File: src/rtl/dffsr_pipe_pkg.sv
// Shared constants and helpers for the dffsr_pipe elastic register pipeline.
// DFFSR_PIPE_CLK2Q_DELAY_EN selects the simulation-only clock-to-Q delay model.
`timescale 1ns/1ps
package dffsr_pipe_pkg;

  // Matches the library DFF clock-to-Q figure, in ns.
  localparam int CLK2Q_DELAY_NS = 6;

  // Bits needed to represent 0..depth valid stages.
  function automatic int count_width(input int depth);
    return (depth < 1) ? 1 : $clog2(depth + 1);
  endfunction

endpackage

File: src/rtl/dffsr_pipe_stage.sv
// One elastic pipeline stage: a valid bit plus a WIDTH-bit data register.
// With DFFSR_PIPE_CLK2Q_DELAY_EN defined, clocked updates carry the library clock-to-Q delay.
`timescale 1ns/1ps
module dffsr_pipe_stage
  import dffsr_pipe_pkg::*;
#(
  parameter int               WIDTH   = 8,
  parameter logic [WIDTH-1:0] RST_VAL = '0
) (
  input  logic             clk,
  input  logic             rst_n,
  input  logic             flush_i,
  input  logic             load_i,
  input  logic             leave_i,
  input  logic [WIDTH-1:0] data_i,
  output logic             valid_o,
  output logic             valid_nxt_o,
  output logic [WIDTH-1:0] data_o
);

  logic             valid_q, valid_d;
  logic [WIDTH-1:0] data_q, data_d;

  // Flush drops the word but leaves the data register untouched.
  always_comb begin
    valid_d = valid_q;
    data_d  = data_q;
    if (flush_i) begin
      valid_d = 1'b0;
    end else if (load_i) begin
      valid_d = 1'b1;
      data_d  = data_i;
    end else if (leave_i) begin
      valid_d = 1'b0;
    end
  end

  always_ff @(posedge clk or negedge rst_n) begin
    if (!rst_n) begin
      valid_q <= 1'b0;
      data_q  <= RST_VAL;
    end else begin
`ifdef DFFSR_PIPE_CLK2Q_DELAY_EN
      valid_q <= #(CLK2Q_DELAY_NS) valid_d;
      data_q  <= #(CLK2Q_DELAY_NS) data_d;
`else
      valid_q <= valid_d;
      data_q  <= data_d;
`endif
    end
  end

  assign valid_o     = valid_q;
  assign valid_nxt_o = valid_d;
  assign data_o      = data_q;

endmodule

File: src/rtl/dffsr_pipe.sv
// Elastic valid/ready register pipeline of DEPTH stages with bubble collapsing,
// synchronous flush and occupancy count. Optional macro: DFFSR_PIPE_CLK2Q_DELAY_EN.
`timescale 1ns/1ps
module dffsr_pipe
  import dffsr_pipe_pkg::*;
#(
  parameter int               WIDTH   = 8,
  parameter int               DEPTH   = 3,
  parameter logic [WIDTH-1:0] RST_VAL = '0,
  localparam int              CNT_W   = count_width(DEPTH)
) (
  input  logic             C,
  input  logic             R,
  input  logic             in_valid,
  output logic             in_ready,
  input  logic [WIDTH-1:0] in_data,
  output logic             out_valid,
  input  logic             out_ready,
  output logic [WIDTH-1:0] out_data,
  input  logic             flush,
  output logic [CNT_W-1:0] count
);

  logic [DEPTH-1:0] v;
  logic [DEPTH-1:0] v_nxt;
  logic [DEPTH-1:0] adv;
  logic [DEPTH-1:0] load;
  logic [WIDTH-1:0] d [DEPTH];
  logic [CNT_W-1:0] count_q, count_d;

  // A stage leaves when its successor is empty or leaving too; resolved tail to head.
  always_comb begin
    adv            = '0;
    adv[DEPTH-1]   = v[DEPTH-1] & out_ready;
    for (int k = DEPTH - 2; k >= 0; k--) begin
      adv[k] = v[k] & (~v[k+1] | adv[k+1]);
    end
  end

  assign in_ready = ~flush & (~v[0] | adv[0]);

  always_comb begin
    load    = '0;
    load[0] = in_valid & in_ready;
    for (int k = 1; k < DEPTH; k++) begin
      load[k] = adv[k-1] & ~flush;
    end
  end

  generate
    for (genvar gi = 0; gi < DEPTH; gi++) begin : g_stage
      logic [WIDTH-1:0] stage_in;
      if (gi == 0) begin : g_head
        assign stage_in = in_data;
      end else begin : g_body
        assign stage_in = d[gi-1];
      end

      dffsr_pipe_stage #(
        .WIDTH   (WIDTH),
        .RST_VAL (RST_VAL)
      ) u_stage (
        .clk         (C),
        .rst_n       (R),
        .flush_i     (flush),
        .load_i      (load[gi]),
        .leave_i     (adv[gi]),
        .data_i      (stage_in),
        .valid_o     (v[gi]),
        .valid_nxt_o (v_nxt[gi]),
        .data_o      (d[gi])
      );
    end
  endgenerate

  // Occupancy is registered from the next-state valid bits so it tracks the stages.
  always_comb begin
    count_d = '0;
    for (int k = 0; k < DEPTH; k++) begin
      count_d = count_d + CNT_W'(v_nxt[k]);
    end
  end

  always_ff @(posedge C or negedge R) begin
    if (!R) begin
      count_q <= '0;
    end else begin
      count_q <= count_d;
    end
  end

  assign count     = count_q;
  assign out_valid = v[DEPTH-1];
  assign out_data  = d[DEPTH-1];

endmodule

File: config.mk
export PLATFORM = ihp-sg13g2
export DESIGN_NAME = dffsr_pipe
export DESIGN_NICKNAME = d
export VERILOG_FILES = /design/src/rtl/dffsr_pipe_pkg.sv /design/src/rtl/dffsr_pipe_stage.sv /design/src/rtl/dffsr_pipe.sv
export SDC_FILE = /design/constraint.sdc
export NUM_CORES = 1
export LEC_CHECK = 0
export BUFFER_PORTS_ARGS = -buffer_cell sg13g2_buf_2
export CAP_MARGIN = 10
export CORE_MARGIN = 22
export CORE_UTILIZATION = 40
export CTS_BUF_LIST = sg13g2_buf_2
export CTS_CLUSTER_SIZE = 5
export DETAILED_ROUTE_END_ITERATION = 6
export MAX_ROUTING_LAYER = Metal4
export PLACE_DENSITY = 0.63
export SYNTH_ARGS = -nofsm -noshare
export SYNTH_HDL_FRONTEND = slang
export SYNTH_SLANG_ARGS = --single-unit
export TNS_END_PERCENT = 20
File: constraint.sdc
create_clock -name C -period 1.3 [get_ports C]
set_input_delay 0.26 -clock C [delete_from_list [all_inputs] [get_ports C]]
set_output_delay 0.26 -clock C [all_outputs]
set_load 0.01 [all_outputs]
==> impl_metrics.py, run 1 <==
metrics = {
    "outcome": {
        "outcome": "complete, no violations",
    },
    "grt": {
        "grt.total_usage": 0.0512,
        "grt_pass1_wl_um": 5200,
        "grt_pass1_vias": 773,
        "grt_max_degree": 9,
        "antenna_found_initial": 0,
        "overflow": 0,
    },
    "clock_network": {
        "clock-sinks": 29,
        "tritoncts.num_buffers": 9,
        "htree_num_levels": 3,
        "clk_latency_ps": 220,
        "tritoncts": "built",
        "cts_hold_buffers": 0,
        "root_buffer": "buf_2",
        "clk_pin_slew_ps": 40,
        "cts_resized": 0,
        "postCtsSetupBuffers": 0,
        "cts_buffer_depth": 2,
    },
    "worst_hold_path": {
        "hp-class": "in2reg",
    },
    "placement": {
        "dp_hpwl_um": 2520,
        "place_congestion": 0.614,
        "portBuffers": 24,
        "placed_cell_area_mm2": 0.00236,
    },
    "critical_path": {
        "worst_r2r_path_depth": 4,
        "arrival_ps": 1240,
        "cp_slowest_cell": "nand3b_1",
        "max_stage_delay_ps": 450,
        "rrSetupSlack_ps": 160,
        "r2r-start": "g_stage[2].u_stage.valid_o$_DFF_PN0_",
        "timing.rr.end": "g_stage[0].u_stage.data_o[0]$_DFFE_PN0P_",
        "worst_setup_path_start_kind": "flip-flop",
        "critPathKind": "reg2reg",
        "worstSetupEndpointType": "flip-flop",
        "crit_fanout": 8,
        "cp-startpoint": "g_stage[2].u_stage.valid_o$_DFF_PN0_",
        "crit_chain": "nor2b_2 -> nand3_1 -> nand3b_1 -> mux2_1",
        "crit_required_ps": 1400,
        "worstSetupEndpoint": "g_stage[0].u_stage.data_o[0]$_DFFE_PN0P_",
    },
    "routing": {
        "remaining_drc_errors": 0,
        "num_vias": 684,
        "wl_per_cell_um": 26.9,
        "routed-wl-metal3_um": 1320,
        "firstDrtPassIters": 2,
        "wl_metal2_um": 1900,
        "routed_wirelength_um": 3230,
        "antenna_left": 0,
        "drt_iter0_markers": 17,
        "wl_metal4_um": 6,
        "viasPerCell": 5.70,
    },
    "sta": {
        "finalSetupViolCount": 0,
        "finClkSkew_ps": 6.17,
        "max_freq_mhz": 878,
        "hold_violations": 0,
        "slew_headroom": 0.788,
        "fin_setup_tns_ps": 0,
        "min_period_ps": 1140,
        "drv_fanout": 0,
        "slew_violations": 0,
        "fin_crit_sh": 0.876,
        "worst_slew_pin_slew_ps": 532,
        "rsz0062_at_grt": "no",
    },
    "die": {
        "dieArea_mm2": 0.0137,
        "core_mm2": 0.00524,
        "num_rows": 19,
        "io_pins": 25,
        "die_h_um": 117,
        "start_util": 0.408,
        "die_x_um": 117,
        "n_tap_cell": 0,
    },
    "power_and_ir_drop": {
        "leakage_nw": 188,
        "power_density_mw_per_mm2": 880,
        "ir_drop_uv": 5870,
    },
    "cells_and_area": {
        "design_area_mm2": 0.00246,
        "insertedDiodeCount": 0,
        "area_growth_pct": 15.0,
        "nets": 132,
        "n_fill_cell": 301,
        "final_cell_mix": "34 x buf_2, 29 x dfrbpq_1, 25 x mux2_1",
        "drive_gt1_frac": 0.292,
        "final_common_cell": "buf_2",
    },
    "synthesis": {
        "synth_cells": 80,
        "netlist_area_mm2": 0.00214,
        "avgSynthCellArea_um2": 26.7,
        "synth_seq_cells": 29,
        "ys_seq_area_frac": 0.665,
        "synth_cell_types": 17,
        "ys.flop_type": "dfrbpq_1",
        "syn_nets": 93,
        "yosys_warnings": 1,
    },
    "job": {
        "drv_cap": 0,
    },
}
[cells by family after synthesis]
kind of cell | synth area share
multiplexers | 0.212
AND/OR/NAND/NOR | 0.0637
buffers and inverters | 0.0272
AO/OA/AOI/OAI | 0.0187
XOR/XNOR | 0.0136
flip-flops | 0.665
[cell usage after synthesis (2+ instances only)]
cell type | count | area [µm²]
a21oi_1 | 3 | 27.2
dfrbpq_1 | 29 | 1420
inv_1 | 2 | 10.9
mux2_1 | 25 | 454
nand2_1 | 2 | 14.5
nand3b_1 | 2 | 25.4
nor2_1 | 4 | 29.0
nor2b_1 | 2 | 18.1
nor3_1 | 2 | 18.1
xor2_1 | 2 | 29.0
[layout make-up]
| type | instances | area, µm² | share of cell area |
|---|---|---|---|
| clock inverter | 3 | 16.3 | 0.00664 |
| inverter | 2 | 10.9 | 0.00443 |
| sequential | 29 | 1420 | 0.578 |
| clock buffer | 9 | 81.6 | 0.0332 |
| timing repair buffer | 31 | 270 | 0.110 |
| multi-input combinational | 46 | 659 | 0.268 |
[where the power goes]
| part | internal (mW) | switching (mW) | total [mW] |
|---|---|---|---|
| sequential | 1.48 | 0.0686 | 1.55 |
| clock | 0.142 | 0.189 | 0.331 |
| combinational | 0.178 | 0.104 | 0.283 |
| total | 1.80 | 0.362 | 2.16 |
[sequential cells by signal, indices dropped and copies added, names as in the netlist]
name / count
g_stage.u_stage.data_o: 24
count: 2
g_stage.u_stage.valid_o: 3
[per-stage QoR]
step / power (mW) / setup slack [ps] / instances / util / hold WS (ps)
finish: 2.16 / 161 / 120 / 0.469 / 179
global route: 2.27 / 32.6 / 120 / 0.469 / 146
CTS: 2.19 / 123 / 120 / 0.469 / 170
detailed placement: 1.86 / 31.5 / 108 / 0.450 / 307
global placement: 1.85 / 30.3 / 108 / 0.450 / 307
floorplan: 1.71 / 366 / 80 / - / 299
[routing by layer]
metal | part of all wire | GRT usage | vias to the layer above
Metal2 | 0.59 | 0.102 | 305
Metal5 | 0 | - | -
Metal4 | 0.0019 | 0 | 0
Metal3 | 0.41 | 0.0516 | 2
Metal1 | - | - | 377
[how the worst min path moves through the flow]
stage	startpoint	endpoint	slack, ps	cells after the start
3_3_place_gp	g_stage[0].u_stage.data_o[2]$_DFFE_PN0P_	g_stage[1].u_stage.data_o[2]$_DFFE_PN0P_	310	1
4_1_cts	flush	g_stage[0].u_stage.valid_o$_DFF_PN0_	170	2
2_1_floorplan	g_stage[0].u_stage.data_o[0]$_DFFE_PN0P_	g_stage[0].u_stage.data_o[0]$_DFFE_PN0P_	300	1
5_1_grt	flush	g_stage[0].u_stage.valid_o$_DFF_PN0_	150	2
3_5_place_dp	g_stage[0].u_stage.data_o[6]$_DFFE_PN0P_	g_stage[1].u_stage.data_o[6]$_DFFE_PN0P_	310	1
6_report	flush	g_stage[0].u_stage.valid_o$_DFF_PN0_	180	2
[critical path, delay by kind of cell, from the launching register on]
family | cells | cell delay [ps]
flip-flops | 1 | 180
multiplexers | 1 | 230
AND/OR/NAND/NOR | 3 | 610
Note: power is estimated with default switching activity, not from simulation.
==> run 2, diff against run 1 <==
--- a/config.mk
+++ b/config.mk
@@ -5,15 +5,16 @@
 export SDC_FILE = /design/constraint.sdc
 export NUM_CORES = 1
 export LEC_CHECK = 0
+export ABC_AREA = 1
 export BUFFER_PORTS_ARGS = -buffer_cell sg13g2_buf_2
-export CAP_MARGIN = 10
-export CORE_MARGIN = 22
+export CAP_MARGIN = 20
+export CORE_MARGIN = 17
 export CORE_UTILIZATION = 40
 export CTS_BUF_LIST = sg13g2_buf_2
 export CTS_CLUSTER_SIZE = 5
 export DETAILED_ROUTE_END_ITERATION = 6
 export MAX_ROUTING_LAYER = Metal4
-export PLACE_DENSITY = 0.63
+export PLACE_DENSITY = 0.62
 export SYNTH_ARGS = -nofsm -noshare
 export SYNTH_HDL_FRONTEND = slang
 export SYNTH_SLANG_ARGS = --single-unit
==> run 2 against run 1 <==
Against the previous run:
- flip-flop and latch count stayed put
- area after synthesis is 2.0% higher
- design area is 2.1% higher
- largest cell class unchanged
==> impl_metrics.py, run 2 <==
metrics = {
    "synthesis": {
        "synth_top_cell_by_area": "dfrbpq_1",
        "netlist_area_mm2": 0.00218,
        "yosysMostFrequentCell": "dfrbpq_1",
        "ys_top_cells_by_area": "dfrbpq_1 65%, nand2_1 6.0%, mux2_1 5.8%, o21ai_1 4.6%, inv_1 4.0%",
        "synthTopCellsByCount": "29 x dfrbpq_1, 18 x nand2_1, 16 x inv_1",
        "avgSynthCellArea_um2": 19.1,
        "yosys_warnings": 1,
        "syn_nets": 127,
        "synth_cell_types": 17,
        "ys_seq_area_frac": 0.651,
        "synth_seq_cells": 29,
        "ys.flop_type": "dfrbpq_1",
        "synth_cells": 114,
        "synth_top_area_share": 0.651,
    },
    "cells_and_area": {
        "n_fill_cell": 321,
        "multi_input_area_um2": 619,
        "insertedDiodeCount": 0,
        "final_cell_mix": "35 x buf_2, 29 x dfrbpq_1, 19 x inv_1",
        "final_util": 0.476,
        "regArea_mm2": 0.00142,
        "drive_gt1_frac": 0.271,
        "largest_reg_flops": 24,
        "final_common_cell": "buf_2",
        "design_area_mm2": 0.00251,
        "area_growth_pct": 15.1,
        "nets": 167,
    },
    "sta": {
        "finalSetupViolCount": 0,
        "min_period_ps": 1130,
        "slew_headroom": 0.908,
        "worst_slew_pin_slew_ps": 230,
        "finClkSkew_ps": 7.44,
        "fin_setup_tns_ps": 0,
        "hold_violations": 0,
        "max_freq_mhz": 886,
        "rsz0062_at_grt": "no",
        "slew_violations": 0,
        "drv_fanout": 0,
        "fin_ws_ps": 171,
        "fin_crit_sh": 0.869,
        "whs_ps": 198,
    },
    "clock_network": {
        "tritoncts": "built",
        "cts_resized": 0,
        "clock-sinks": 29,
        "postCtsSetupBuffers": 0,
        "root_buffer": "buf_2",
        "cts_hold_buffers": 0,
        "cts_buffer_depth": 2,
        "clk_pin_slew_ps": 40,
        "htree_num_levels": 3,
        "clk_latency_ps": 230,
        "tritoncts.num_buffers": 9,
    },
    "placement": {
        "portBuffers": 24,
        "place_congestion": 0.610,
        "placed_cell_area_mm2": 0.00241,
        "dp_hpwl_um": 2260,
        "dp_slack_ps": 204,
    },
    "worst_hold_path": {
        "worstHoldPathCells": 2,
        "hp-class": "in2reg",
        "hold_start": "flush",
    },
    "power_and_ir_drop": {
        "leakage_nw": 182,
        "power_density_mw_per_mm2": 805,
        "ir_drop_uv": 5260,
    },
    "outcome": {
        "outcome": "complete, no violations",
    },
    "critical_path": {
        "worstSetupEndpointType": "primary output",
        "crit_required_ps": 1040,
        "worst_r2r_path_depth": 8,
        "worst_setup_path_start_kind": "flip-flop",
        "r2r-start": "g_stage[2].u_stage.valid_o$_DFF_PN0_",
        "cp-startpoint": "g_stage[2].u_stage.valid_o$_DFF_PN0_",
        "arrival_ps": 870,
        "crit_fanout": 4,
        "critPathKind": "reg2out",
        "rrSetupSlack_ps": 300,
    },
    "die": {
        "die_x_um": 108,
        "io_pins": 25,
        "die_h_um": 108,
        "n_tap_cell": 0,
        "num_rows": 19,
        "start_util": 0.413,
        "core_mm2": 0.00527,
        "dieArea_mm2": 0.0116,
    },
    "grt": {
        "grt.total_usage": 0.0527,
        "antenna_found_initial": 0,
        "grt_pass1_wl_um": 4520,
        "grt_pass1_vias": 830,
        "grt_max_degree": 9,
        "overflow": 0,
    },
    "routing": {
        "viasPerCell": 5.15,
        "routed_wirelength_um": 2890,
        "wl_per_cell_um": 18.6,
        "remaining_drc_errors": 0,
        "antenna_left": 0,
        "num_vias": 798,
        "firstDrtPassIters": 4,
        "drt_iter0_markers": 40,
    },
    "job": {
        "drv_cap": 0,
    },
}
## run 2: cell type report
| class | count | area share |
|---|---|---|
| Clock inverter | 3 | 0.00650 |
| Timing Repair Buffer | 32 | 0.111 |
| Inverter | 17 | 0.0376 |
| Multi-Input combinational cell | 65 | 0.246 |
| Clock buffer | 9 | 0.0325 |
| Sequential cell | 29 | 0.566 |
## run 2: cell families after synthesis
family                 synth area share
AO/OA/AOI/OAI                    0.0857
AND/OR/NAND/NOR                   0.140
flip-flops                        0.651
multiplexers                     0.0582
buffers and inverters            0.0649
## run 2: critical path: stages (launching register included)
cell	delay, ps
dfrbpq_1	210
inv_2	40
nor2_2	60
nand3_1	140
and2_1	120
buf_2	90
## run 2: worst paths after layout
path | to
worst max-delay path | in_ready
worst min-delay path | g_stage[0].u_stage.valid_o$_DFF_PN0_
worst max register to register | g_stage[0].u_stage.data_o[3]$_DFFE_PN0P_
worst min register to register | g_stage[1].u_stage.data_o[5]$_DFFE_PN0P_
max in group asynchronous | g_stage[1].u_stage.valid_o$_DFF_PN0_
min in group asynchronous | g_stage[2].u_stage.data_o[3]$_DFFE_PN0P_
## run 2: metal layers
layer,vias up,wire length (µm),GRT usage
Metal1,465,-,-
Metal2,331,1520,0.0890
Metal4,0,17,0
Metal3,2,1350,0.0650
Metal5,-,0,-
## run 2: through the flow
stage          total power [mW]  cells
2_1_floorplan              1.59    114
3_3_place_gp               1.71    143
3_5_place_dp               1.71    143
4_1_cts                    2.05    155
5_1_grt                    2.12    155
6_report                   2.02    155
## run 2: where the power goes
group	total (mW)	switching, mW	internal, mW
Combinational	0.233	0.110	0.122
Sequential	1.46	0.0469	1.41
Clock	0.332	0.189	0.142
Total	2.02	0.346	1.68
